## config.mk

```make
export PLATFORM = asap7
export DESIGN_NAME = memory_arbiter
export DESIGN_NICKNAME = d
export VERILOG_FILES = /design/src/rtl/riscv_pkg.sv /design/src/rtl/memory_arbiter.sv
export SDC_FILE = /design/constraint.sdc
export NUM_CORES = 1
export LEC_CHECK = 0
export BUFFER_PORTS_ARGS = -buffer_cell BUFx2_ASAP7_75t_R
export CELL_PAD_IN_SITES_DETAIL_PLACEMENT = 1
export CELL_PAD_IN_SITES_GLOBAL_PLACEMENT = 2
export CORE_MARGIN = 2
export CORE_UTILIZATION = 32
export CORNER = BC
export CTS_CLUSTER_SIZE = 10
export DETAILED_ROUTE_END_ITERATION = 10
export GPL_TIMING_DRIVEN = 0
export PLACE_DENSITY_LB_ADDON = 0.3
export REMOVE_ABC_BUFFERS = 1
export SETUP_SLACK_MARGIN = 30.0
export SYNTH_ARGS = -nofsm -noshare
export SYNTH_HDL_FRONTEND = slang
export SYNTH_SLANG_ARGS = --single-unit
```

## constraint.sdc

```tcl
# times in ps, capacitances in fF
create_clock -name clk -period 222 [get_ports clk]
set_input_delay 22.2 -clock clk [delete_from_list [all_inputs] [get_ports clk]]
set_output_delay 22.2 -clock clk [all_outputs]
set_load 0.5 [all_outputs]
```

## src/rtl/riscv_pkg.sv

```systemverilog
// Shared core types: machine word width and the memory arbiter FSM encoding.
package riscv_pkg;

  localparam int XLEN = 32;

  typedef enum logic [1:0] {
    IDLE    = 2'd0,
    BUSY_IF = 2'd1,
    BUSY_DM = 2'd2
  } arb_state_t;

endpackage

```

## src/rtl/memory_arbiter.sv

```systemverilog
// Shares one single-port memory between fetch and data ports; data wins, fetch waits at most MAX_DM_STREAK grants.
// Latency >= 2 cycles request-to-valid; ports hold req until their valid pulse and see stall_F/stall_M meanwhile.
module memory_arbiter
  import riscv_pkg::*;
#(
  parameter int ADDR_W        = XLEN,
  parameter int DATA_W        = XLEN,
  parameter int MAX_DM_STREAK = 4
) (
  input  logic              clk,
  input  logic              rst_n,

  input  logic              if_req,
  input  logic [ADDR_W-1:0] if_addr,
  input  logic              if_abort,
  output logic [DATA_W-1:0] if_rdata,
  output logic              if_valid,
  output logic              stall_F,

  input  logic              dm_req,
  input  logic              dm_we,
  input  logic [ADDR_W-1:0] dm_addr,
  input  logic [DATA_W-1:0] dm_wdata,
  output logic [DATA_W-1:0] dm_rdata,
  output logic              dm_valid,
  output logic              stall_M,

  output logic              mem_req,
  output logic              mem_we,
  output logic [ADDR_W-1:0] mem_addr,
  output logic [DATA_W-1:0] mem_wdata,
  input  logic [DATA_W-1:0] mem_rdata,
  input  logic              mem_ready
);

  localparam int SW = $clog2(MAX_DM_STREAK + 1);
  localparam logic [SW-1:0] STREAK_MAX = SW'(MAX_DM_STREAK);

  arb_state_t        state_q, state_d;
  logic [SW-1:0]     streak_q, streak_d;
  logic              abort_pend_q, abort_pend_d;
  logic [ADDR_W-1:0] addr_q, addr_d;
  logic              we_q, we_d;
  logic [DATA_W-1:0] wdata_q, wdata_d;
  logic              if_valid_q, if_valid_d;
  logic              dm_valid_q, dm_valid_d;
  logic [DATA_W-1:0] if_rdata_q, if_rdata_d;
  logic [DATA_W-1:0] dm_rdata_q, dm_rdata_d;

  // A port whose valid is pulsing still holds its old req; masking it stops a duplicate grant.
  logic if_elig, dm_elig, grant_dm, grant_if;

  assign if_elig  = if_req & ~if_valid_q;
  assign dm_elig  = dm_req & ~dm_valid_q;
  assign grant_dm = dm_elig & (~if_elig | (streak_q != STREAK_MAX));
  assign grant_if = if_elig & ~grant_dm;

  always_comb begin
    state_d      = state_q;
    streak_d     = streak_q;
    abort_pend_d = abort_pend_q;
    addr_d       = addr_q;
    we_d         = we_q;
    wdata_d      = wdata_q;
    if_valid_d   = 1'b0;
    dm_valid_d   = 1'b0;
    if_rdata_d   = if_rdata_q;
    dm_rdata_d   = dm_rdata_q;

    case (state_q)
      IDLE: begin
        abort_pend_d = 1'b0;
        if (grant_dm) begin
          state_d = BUSY_DM;
          addr_d  = dm_addr;
          we_d    = dm_we;
          wdata_d = dm_wdata;
          if (!if_req) begin
            streak_d = '0;
          end else if (streak_q != STREAK_MAX) begin
            streak_d = streak_q + 1'b1;
          end
        end else if (grant_if) begin
          state_d  = BUSY_IF;
          addr_d   = if_addr;
          we_d     = 1'b0;
          streak_d = '0;
        end
      end

      BUSY_IF: begin
        if (if_abort) begin
          abort_pend_d = 1'b1;
        end
        if (mem_ready) begin
          state_d      = IDLE;
          abort_pend_d = 1'b0;
          // An abort in the completing cycle itself must also swallow the result.
          if (!(abort_pend_q | if_abort)) begin
            if_valid_d = 1'b1;
            if_rdata_d = mem_rdata;
          end
        end
      end

      BUSY_DM: begin
        if (mem_ready) begin
          state_d    = IDLE;
          dm_valid_d = 1'b1;
          if (!we_q) begin
            dm_rdata_d = mem_rdata;
          end
        end
      end

      default: state_d = IDLE;
    endcase
  end

  always_ff @(posedge clk or negedge rst_n) begin
    if (!rst_n) begin
      state_q      <= IDLE;
      streak_q     <= '0;
      abort_pend_q <= 1'b0;
      addr_q       <= '0;
      we_q         <= 1'b0;
      wdata_q      <= '0;
      if_valid_q   <= 1'b0;
      dm_valid_q   <= 1'b0;
      if_rdata_q   <= '0;
      dm_rdata_q   <= '0;
    end else begin
      state_q      <= state_d;
      streak_q     <= streak_d;
      abort_pend_q <= abort_pend_d;
      addr_q       <= addr_d;
      we_q         <= we_d;
      wdata_q      <= wdata_d;
      if_valid_q   <= if_valid_d;
      dm_valid_q   <= dm_valid_d;
      if_rdata_q   <= if_rdata_d;
      dm_rdata_q   <= dm_rdata_d;
    end
  end

  assign mem_req   = (state_q != IDLE);
  assign mem_we    = (state_q == BUSY_DM) & we_q;
  assign mem_addr  = addr_q;
  assign mem_wdata = wdata_q;

  assign if_valid  = if_valid_q;
  assign dm_valid  = dm_valid_q;
  assign if_rdata  = if_rdata_q;
  assign dm_rdata  = dm_rdata_q;

  assign stall_F   = if_req & ~if_valid_q;
  assign stall_M   = dm_req & ~dm_valid_q;

endmodule

```

**Yosys cells after proc, flatten, opt, wreduce, memory -nomap -nowiden**

Cells that the tools add are included.
W data, S select, Z words.

- Flip-flop bits (word level): 137
- Output and inout bits: 134
- Word-level logic and storage cells: 63

- $add $sub $neg: 1
- Equality and inequality tests: 7
- Mux-type cells: 20
- Bitwise logic cells: 13
- Reduce and logical (&&, ||, !) cells: 12

Operators by type and width:

| cell | number |
|---|---|
| $mux W32 | 2 |
| $mux W3 | 4 |
| $mux W1 | 9 |
| $ne A3 B3 Y1 const B | 3 |
| $reduce_and A3 Y1 | 3 |
| $reduce_and A2 Y1 | 4 |
| $mux W2 | 3 |
| $not A1 Y1 | 6 |
| $reduce_bool A2 Y1 | 3 |
| $and A1 B1 Y1 | 5 |
| $pmux W2 S2 | 1 |
| $add A3 B1 Y3 const B | 1 |
| $ne A3 B2 Y1 const B | 1 |
| $eq A2 B1 Y1 const B | 1 |
| $eq A2 B2 Y1 const B | 1 |
| $logic_not A2 Y1 | 1 |
| $ne A2 B1 Y1 const B | 1 |
| $or A1 B1 Y1 | 2 |
| $pmux W1 S2 | 1 |
| $reduce_or A2 Y1 | 1 |

**Longest topological paths before layout**

Gate-level depths: netlist (run 1).

- Word-level depth: 10
- Mapped depth: 7
- Gate-level depth less buffers: 5

**Least setup slack after synthesis (run 1)**

No wires, ideal clock.

- Path type: register -> register
- From: register streak_q[1]
- To: register addr_q[14], in the netlist mem_addr[14]
- Setup time: 5.3 ps
- Arrival time: 170.8 ps
- Required time: 216.7 ps
- Slack: 45.9 ps
- Cell stages (with the launch flop): 7
- Path buffers: 2
- Clock period less this slack: 176.1 ps
- Cell sequence: DFFASRHQNx1 INVx1 OR4x1 BUFx3 BUFx3 AO21x1 OA22x2

- Longest elaborated chain between the ends: 7
- Elaborated cells on any way between the ends: 8
- Those cells by class: eq/ne (1); mux (1); bitwise (4); reduce/logical (2)

Ends and longest elaborated chain:

| what | RTL line | source |
|---|---|---|
| start, declared | memory_arbiter.sv:40 | `logic [SW-1:0] streak_q, streak_d;` |
| start signal, assigned | memory_arbiter.sv:134 | `streak_q <= streak_d;` |
| $ne A3 B3 Y1 (*) | memory_arbiter.sv:55 | `assign grant_dm = dm_elig & (~if_elig \| (streak_q != STREAK_MAX));` |
| $or A1 B1 Y1 (*) | memory_arbiter.sv:55 |  |
| $and A1 B1 Y1 (*) | memory_arbiter.sv:55 |  |
| $not A1 Y1 | memory_arbiter.sv:56 | `assign grant_if = if_elig & ~grant_dm;` |
| $and A1 B1 Y1 | memory_arbiter.sv:56 |  |
| $reduce_bool A2 Y1 (no source line) | -- |  |
| $reduce_and A2 Y1 (no source line) | -- |  |
| end signal, assigned | memory_arbiter.sv:136 | `addr_q <= addr_d;` |
| end, declared | memory_arbiter.sv:42 | `logic [ADDR_W-1:0] addr_q, addr_d;` |

Mark *: on every way between the ends. The rest lies on a longest branch, timed or not.
A chain may end at the register's enable or synchronous reset.

**Final worst setup path (run 1)**

- From: register state_q[0]
- To: output mem_we

- Longest elaborated chain between the ends: 2

Ends and longest elaborated chain:

| what | RTL line | source |
|---|---|---|
| start, declared | memory_arbiter.sv:39 | `arb_state_t state_q, state_d;` |
| start signal, assigned | memory_arbiter.sv:133 | `state_q <= state_d;` |
| $eq A2 B2 Y1 | memory_arbiter.sv:147 | `assign mem_we = (state_q == BUSY_DM) & we_q;` |
| $and A1 B1 Y1 | memory_arbiter.sv:147 |  |
| end, declared | memory_arbiter.sv:29 | `output logic mem_we,` |

No other way between the ends.

==> results.txt, run 1 <==
Starting Density = 0.328
Most used routing layer = M2
Final Max Slew Viols = 0
Die Ht = 21.4 microns
GRT M4 Usage = 0.0574
CP Max Fanout = 3
R2R Setup Slk = 30 ps
Worst Hold End = mem_wdata[19]$_DFFE_PN0P_
Total grt overflow = 0
RSZ-0062 raised after global routing = true
Core ar. = 295 sq um
Number of max-cap violations = 0
Placed cells = 1169
Max Freq = 5130 MHz
Leak Pwr = 79.2 nW
Maximum clock path buffer count = 2
Slew headroom = 0.548
Post-synthesis sequential area ratio = 0.537
Hold path start = dm_wdata[19]
Syn. warnings = 1
Io pins = 269
Antenna cells = 0
Fin crit period = 195 ps
Worst VDD drop = 11.8 mV
Grt M2 use = 0.192
Cell breakdown of the critical path = BUFx3 -> BUFx6f -> AND3x1 -> BUFx3
Most used cell along the critical path = BUFx3
Startpoint Class = register
Worst-Skew Late Latency = 62 ps
# DRC = 0
Synth Cell Area = 96.8 sq um
Net count, final = 1546
Status = complete, no violations
Reg2reg path depth = 7
Critical path class = register to output pin
DR pass1 iterations = 3
Post-route setup TNS = 0 ps
Mapped Cells = 686
Clk slew on worst S/H paths = 15 ps
# setup viols final = 0
Slowest cell on crit path = DFFASRHQNx1
Final hold viol count = 0
Clock Skew = 3.67 ps
Worst-Margin Slew = 145 ps
Top cells by area, synth = DFFASRHQNx1 (54%), AO21x1 (12%), INVx1 (6.2%)
Hold Crit Class = primary input to register
Main synth FF type = DFFASRHQNx1
Routed WL = 3750 microns
FP Rows = 63
P per Cell Area = 35600 nW/um^2
M3 Use GR = 0.187
CTS Buf Count = 17
DP HPWL = 2120 microns
Antenna-violating nets left = 0
Avg Vias per Cell = 6.26
Layout cell share with drive strength beyond 1 = 0.518
Clock sink total = 137
Pin count of the biggest net entering global routing = 53
Clock root buffer master = BUFx4
Cell with the most instances after synthesis = INVx1
Vias in the first global route = 9210
Asr flop ratio synth = 1.00
Initial drt markers = 192
Max incr delay on CP = 46 ps
Synth unique cells = 28
IO buf count = 268
Htree depth = 4
Origin of the critical flop-to-flop path = if_valid$_DFF_PN0_
WP data arrival = 173 ps
Crit path capture type = output pin
Synth Area per Inst = 0.141 sq um
Crit share post-route = 0.878
Synth cell count leaders = INVx1 (138), DFFASRHQNx1 (137), AO21x1 (129), NOR2x1 (65), OA21x2 (38)
Area fraction of the dominant cell type after synthesis = 0.537
Req. time, crit path = 200 ps
Area grow syn2layout = 62.5%
WL/cell = 2.42 microns
Largest area contributor in the netlist = DFFASRHQNx1
TritonCTS clock tree = built
Die area = 457 sq um
Vias after detailed routing = 9697
FF+latch count, synth = 137
GRT Total Usage = 0.0945
Routability Congestion = 0.544
Chip width = 21.4 microns
Non-Filler Instances = 1550
Global-route wire length before repair = 5410 microns
R2r endpoint = mem_addr[9]$_DFFE_PN0P_
Worst hold path cell count = 5
-- kinds of logic after synthesis --
| family | synth area share |
|---|---|
| and+or+nand+nor | 0.145 |
| DFF | 0.537 |
| buffers and inverters | 0.108 |
| other | 0.000452 |
| AOI/OAI and AO/OA | 0.210 |
-- critical path: cells and delay by family (launching register included) --
family | cells | cell delay (ps)
DFF | 1 | 46
buffers and inverters | 3 | 45
and+or+nand+nor | 1 | 19
-- per-stage QoR --
stage	power, mW	setup slack (ps)	cell area, sq um	hold WS, ps	utilization
2_1_floorplan	3.30	-119	98.5	5.30	-
3_3_place_gp	4.16	-212	122	38.4	0.413
3_5_place_dp	4.15	-208	124	37.2	0.419
4_1_cts	5.51	18.5	152	-5.83	0.517
5_1_grt	5.81	20.0	157	0.342	0.533
6_report	5.59	27.2	157	2.09	0.533
-- area by class of cell --
type                            instances  area (sq um)
Tie cell                              137          5.99
Tap cell                              126          3.67
Clock inverter                         11          1.25
Fill cell                            2232           138
Timing Repair Buffer                  608          47.7
Inverter                              141          6.37
Clock buffer                           21          4.08
Sequential cell                       137          51.9
Timing Repair inverter                  1        0.0875
Multi-Input combinational cell        368          36.1
-- cells in the final DEF, fill, tap and decap left out, types with 2 or more instances in the layout --
master | Yosys | layout
AND2x2 | 2 | 2
INVx3 | 0 | 3
INVx5 | 0 | 4
BUFx16f | 0 | 5
BUFx6f | 2 | 22
AND4x1 | 37 | 37
DFFASRHQNx1 | 137 | 137
AND4x2 | 1 | 3
BUFx12 | 0 | 2
INVx6 | 0 | 2
AO21x2 | 0 | 2
AND3x1 | 37 | 37
INVx4 | 1 | 5
BUFx10 | 0 | 16
OA21x2 | 38 | 39
OA22x2 | 32 | 32
OR3x1 | 3 | 3
NOR2x1 | 65 | 65
INVx2 | 2 | 2
AO21x1 | 129 | 129
TIEHIx1 | 1 | 137
NAND2x2 | 1 | 3
BUFx4f | 1 | 2
OR3x2 | 1 | 4
BUFx3 | 16 | 33
BUFx2 | 33 | 547
INVx1 | 138 | 136
-- report_power, final --
| group | internal (mW) | leakage, nW | switching (mW) |
|---|---|---|---|
| combinational | 1.55 | 58.6 | 1.20 |
| sequential | 1.61 | 15.9 | 0.261 |
| clock | 0.545 | 4.66 | 0.424 |
-- repair_timing --
action,in CTS,in global routing
hold buffers,250,33
endpoints found under the setup margin,127,85
cloned,12,5
setup buffers,33,16
pin swaps,10,42
hold endpoints to repair,174,33
gates resized for setup,21,20
-- state kept, by name, summed over array words and instances, names as in the netlist --
name / cells
mem_wdata: 32
state_q: 2
we_q: 1
if_rdata: 32
dm_rdata: 32
if_valid: 1
mem_addr: 32
dm_valid: 1
streak_q: 3
abort_pend_q: 1
-- metal layers --
metal  wire (microns)  part of all wire
M7                  0                 0
M5                153             0.041
M3               1750              0.47
M2               1310              0.35
M4                525              0.14
M6                  0                 0
-- worst max path at each step --
stage	slack [ps]	startpoint	end	cells past startpoint
CTS	18	state_q[1]$_DFFE_PN0P_	if_rdata[27]$_DFFE_PN0P_	3
finish	27	state_q[0]$_DFFE_PN0P_	mem_we	4
detailed placement	-208	dm_valid$_DFF_PN0_	streak_q[0]$_DFFE_PN0P_	5
global placement	-212	dm_valid$_DFF_PN0_	streak_q[0]$_DFFE_PN0P_	5
floorplan	-119	dm_valid$_DFF_PN0_	streak_q[0]$_DFFE_PN0P_	5
global route	20	state_q[0]$_DFFE_PN0P_	mem_we	4
(Power assumes the default switching activity.)
==> run 2: changes to the inputs <==
--- a/config.mk
+++ b/config.mk
@@ -9,8 +9,9 @@
 export CELL_PAD_IN_SITES_DETAIL_PLACEMENT = 1
 export CELL_PAD_IN_SITES_GLOBAL_PLACEMENT = 2
 export CORE_MARGIN = 2
-export CORE_UTILIZATION = 32
+export CORE_UTILIZATION = 33
 export CORNER = BC
+export CTS_BUF_LIST = BUFx8_ASAP7_75t_R
 export CTS_CLUSTER_SIZE = 10
 export DETAILED_ROUTE_END_ITERATION = 10
 export GPL_TIMING_DRIVEN = 0
==> results.txt, run 2 (synthesis gave the netlist of run 1 again) <==
Startpoint Class = register
Antenna-violating nets left = 0
Placed inst area = 123 sq um
Layout cell share with drive strength beyond 1 = 0.454
Final worst-path setup slack = 32.2 ps
Net count, final = 1372
Die Ht = 21.1 microns
Area of the multi-input gates = 35.9 sq um
Final hold viol count = 0
TritonCTS clock tree = built
Final Max Slew Viols = 0
Hold WS = 2.16 ps
Routability Congestion = 0.538
Status = complete, no violations
Cell breakdown of the critical path = BUFx3 -> BUFx3 -> AND4x2 -> OA21x2 -> OA22x2
DP HPWL = 2080 microns
Most used cell along the critical path = BUFx3
Htree depth = 4
Non-Filler Instances = 1374
Slowest cell on crit path = DFFASRHQNx1
Clk slew on worst S/H paths = 13 ps
GRT Total Usage = 0.0868
Global-route wire length before repair = 4880 microns
Routed WL = 3310 microns
Req. time, crit path = 255 ps
FP Rows = 62
WP data arrival = 223 ps
Worst VDD drop = 9.15 mV
WL/cell = 2.41 microns
Worst-Margin Slew = 123 ps
Design area = 143 sq um
RSZ-0062 raised after global routing = false
# setup viols final = 0
Fin crit period = 190 ps
Vias after detailed routing = 8659
Hold Crit Class = primary input to register
Place WS = -208 ps
Leak Pwr = 68.7 nW
P per Cell Area = 36300 nW/um^2
Crit path capture type = register
Max Freq = 5270 MHz
Fill cell count = 2123
Antenna cells = 0
Final Power = 5.18 mW
Initial drt markers = 200
# DRC = 0
Most common cell after layout, fill and taps aside = BUFx2
Clock sink total = 137
Max incr delay on CP = 51 ps
Storage cell area = 51.9 sq um
Number of max-cap violations = 0
Chip width = 21.1 microns
Core ar. = 286 sq um
CTS Buf Count = 17
Avg Vias per Cell = 6.30
Slew headroom = 0.614
Vias in the first global route = 8136
CP Max Fanout = 17
Total grt overflow = 0
Maximum clock path buffer count = 2
Placed cells = 1167
Io pins = 269
Crit share post-route = 0.855
Delay-heaviest family, CP = flip-flops
Worst-Skew Late Latency = 47 ps
Starting Density = 0.339
Bufs and invs on worst path = 2
Area grow syn2layout = 47.4%
Clock Skew = 2.60 ps
DR pass1 iterations = 4
Commonest non-fill, non-tap cells in the layout = BUFx2 (401), DFFASRHQNx1 (137), TIEHIx1 (137)
IO buf count = 268
Clock root buffer master = BUFx8
Die area = 446 sq um
Critical path class = register to register
Pin count of the biggest net entering global routing = 53
-- run 2: repair_timing --
action / 4_1_cts / 5_1_grt
setup buffers: 15 / 15
hold buffers: 134 / 1
resized for setup: 10 / 8
endpoints found under the setup margin: 137 / 93
pin swaps: 8 / 7
gates cloned: 9 / 1
hold endpoints to repair: 168 / 1
-- run 2: routing by layer --
layer | routed length (microns) | share of wire | track usage
M7 | 0 | 0 | 0
M6 | 0 | 0 | 0
M5 | 161 | 0.049 | 0.0285
M4 | 465 | 0.14 | 0.0584
M3 | 1420 | 0.43 | 0.154
M2 | 1260 | 0.38 | 0.189
-- run 2: worst reg2reg max path, stage by stage, from the launching register on --
cell         delay (ps)
DFFASRHQNx1          51
BUFx3                19
BUFx3                13
AND4x2               49
OA21x2               28
OA22x2               16
-- run 2: worst paths after layout --
| check | cells after the start | slack [ps] | endpoint | startpoint |
|---|---|---|---|---|
| setup / recovery | 5 | 32 | mem_addr[8]$_DFFE_PN0P_ | streak_q[1]$_DFFE_PN0P_ |
| hold / removal | 3 | 2 | if_rdata[10]$_DFFE_PN0P_ | mem_rdata[10] |
| setup reg to reg | 5 | 32 | mem_addr[8]$_DFFE_PN0P_ | streak_q[1]$_DFFE_PN0P_ |
| hold reg to reg | 1 | 40 | mem_wdata[12]$_DFFE_PN0P_ | mem_wdata[12]$_DFFE_PN0P_ |
| max in group asynchronous | 5 | 117 | mem_addr[0]$_DFFE_PN0P_ | rst_n |
| min in group asynchronous | 3 | 5 | dm_rdata[19]$_DFFE_PN0P_ | rst_n |
-- run 2: power by group --
group / leakage [nW] / total [mW] / switching [mW] / internal (mW)
clock network: 3.92 / 0.851 / 0.382 / 0.469
logic: 48.8 / 2.46 / 1.10 / 1.36
registers: 15.9 / 1.87 / 0.261 / 1.61
-- run 2: cell type report --
class / count / share of cell area
Clock buffer: 22 / 0.0270
Tie cell: 137 / 0.0420
Tap cell: 124 / 0.0254
Multi-Input combinational cell: 364 / 0.252
Timing Repair Buffer: 438 / 0.239
Sequential cell: 137 / 0.364
Inverter: 141 / 0.0444
Timing Repair inverter: 1 / 0.000613
Clock inverter: 10 / 0.00562
-- run 2: metrics by stage --
stage                     TNS [ps]   util
final                            0  0.499
after global routing             0  0.499
after CTS                        0  0.493
after detailed placement    -10416  0.432
after global placement      -18107  0.426
after floorplan              -9425      -
==> run 3: changes to the inputs <==
--- a/config.mk
+++ b/config.mk
@@ -11,7 +11,7 @@
 export CORE_MARGIN = 2
 export CORE_UTILIZATION = 33
 export CORNER = BC
-export CTS_BUF_LIST = BUFx8_ASAP7_75t_R
+export CTS_BUF_LIST = BUFx4_ASAP7_75t_R BUFx8_ASAP7_75t_R
 export CTS_CLUSTER_SIZE = 10
 export DETAILED_ROUTE_END_ITERATION = 10
 export GPL_TIMING_DRIVEN = 0
==> results.txt, run 3 (synthesis gave the netlist of run 1 again) <==
Routability Congestion = 0.538
Vias in the first global route = 8729
Antenna cells = 0
Area grow syn2layout = 62.3%
Core ar. = 286 sq um
Starting Density = 0.339
Fin crit period = 205 ps
Most common cell after layout, fill and taps aside = BUFx2
Status = complete, no violations
Htree depth = 4
GRT Total Usage = 0.0911
Leak Pwr = 79.3 nW
Clock sink total = 137
Non-Filler Instances = 1554
CP Max Fanout = 45
M3 Use GR = 0.167
Worst-Margin Slew = 154 ps
DR pass1 iterations = 3
Slew headroom = 0.518
Initial drt markers = 264
RSZ-0062 raised after global routing = true
Critical path class = register to register
Maximum clock path buffer count = 2
Grt M2 use = 0.195
Avg Vias per Cell = 6.22
# setup viols final = 0
Antenna-violating nets left = 0
TritonCTS clock tree = built
Die Ht = 21.1 microns
Startpoint Class = register
Clk slew on worst S/H paths = 13 ps
Number of max-cap violations = 0
WP data arrival = 258 ps
DP HPWL = 2080 microns
Most used routing layer = M2
Layout cell share with drive strength beyond 1 = 0.522
Final core utilization = 0.550
Final Max Slew Viols = 0
Fill cell count = 2228
Vias after detailed routing = 9663
# DRC = 0
Worst-Skew Late Latency = 58 ps
Crit path capture type = register
Pin count of the biggest net entering global routing = 53
GRT M4 Usage = 0.0594
Clock Skew = 3.32 ps
Io pins = 269
Die area = 446 sq um
Area of the multi-input gates = 36.2 sq um
Chip width = 21.1 microns
Worst VDD drop = 9.56 mV
Req. time, crit path = 274 ps
Crit share post-route = 0.924
Routed WL = 3670 microns
Storage cell area = 51.9 sq um
Net count, final = 1552
Final Power = 5.47 mW
CTS Buf Count = 17
Placed cells = 1167
Clock root buffer master = BUFx4
WL/cell = 2.36 microns
P per Cell Area = 34800 nW/um^2
Final hold viol count = 0
Global-route wire length before repair = 5140 microns
FP Rows = 62
Commonest non-fill, non-tap cells in the layout = BUFx2 (550), DFFASRHQNx1 (137), TIEHIx1 (137)
Hold Crit Class = primary input to register
IO buf count = 268
Max Freq = 4880 MHz
Total grt overflow = 0
==> run 3: area by class of cell <==
type / instances / share of cell area
well taps: 124 / 0.0230
multi-input cells: 366 / 0.230
clock inverters: 10 / 0.00511
repair buffers: 616 / 0.308
clock buffers: 22 / 0.0240
inverters: 141 / 0.0406
flip-flops and latches: 137 / 0.331
tie cells: 137 / 0.0382
repair inverters: 1 / 0.000557
==> run 3: worst max-delay path, cell delays in order, from the launching register on <==
cell and delay [ps]:
DFFASRHQNx1 52, NAND2x2 13, BUFx6f 15, OR4x2 33, BUFx16f 21, AO21x1 26
OA22x2 19
==> run 3: layer usage <==
metal | vias to the layer above | wire [microns]
M1 | 3585 | -
M2 | 5292 | 1330
M3 | 631 | 1690
M4 | 155 | 503
M5 | 0 | 145
M6 | 0 | 0
M7 | - | 0
==> run 3: per-stage QoR <==
stage	setup TNS [ps]	area (sq um)	hold slack (ps)	worst slack, ps
final	0	157	3.79	16.9
after global routing	0	157	0.486	18.6
after CTS	0	149	-9.58	14.7
after detailed placement	-10416	123	37.2	-208
after global placement	-18107	122	38.3	-212
after floorplan	-9425	98.5	5.30	-119
==> run 3: path summary, 6_finish.rpt <==
check / start / endpoint / slack [ps] / cells after the start
setup / recovery: if_valid$_DFF_PN0_ / mem_addr[25]$_DFFE_PN0P_ / 17 / 6
min in group asynchronous: rst_n / if_rdata[29]$_DFFE_PN0P_ / 10 / 5
max in group asynchronous: rst_n / mem_wdata[26]$_DFFE_PN0P_ / 143 / 6
setup reg to reg: if_valid$_DFF_PN0_ / mem_addr[25]$_DFFE_PN0P_ / 17 / 6
hold reg to reg: mem_wdata[12]$_DFFE_PN0P_ / mem_wdata[12]$_DFFE_PN0P_ / 40 / 1
hold / removal: mem_rdata[27] / dm_rdata[27]$_DFFE_PN0P_ / 4 / 4
==> run 3: timing repair <==
action / CTS / global route
pin swaps: 8 / 16
endpoints found under the hold margin: 173 / 39
cloned: 8 / 8
setup buffers: 18 / 36
gates resized for setup: 13 / 20
hold buffers: 247 / 38
setup endpoints to repair: 138 / 94
==> run 3: report_power, final <==
group          switching, mW  internal (mW)
Clock                  0.383          0.462
Combinational           1.20           1.55
Sequential             0.262           1.61
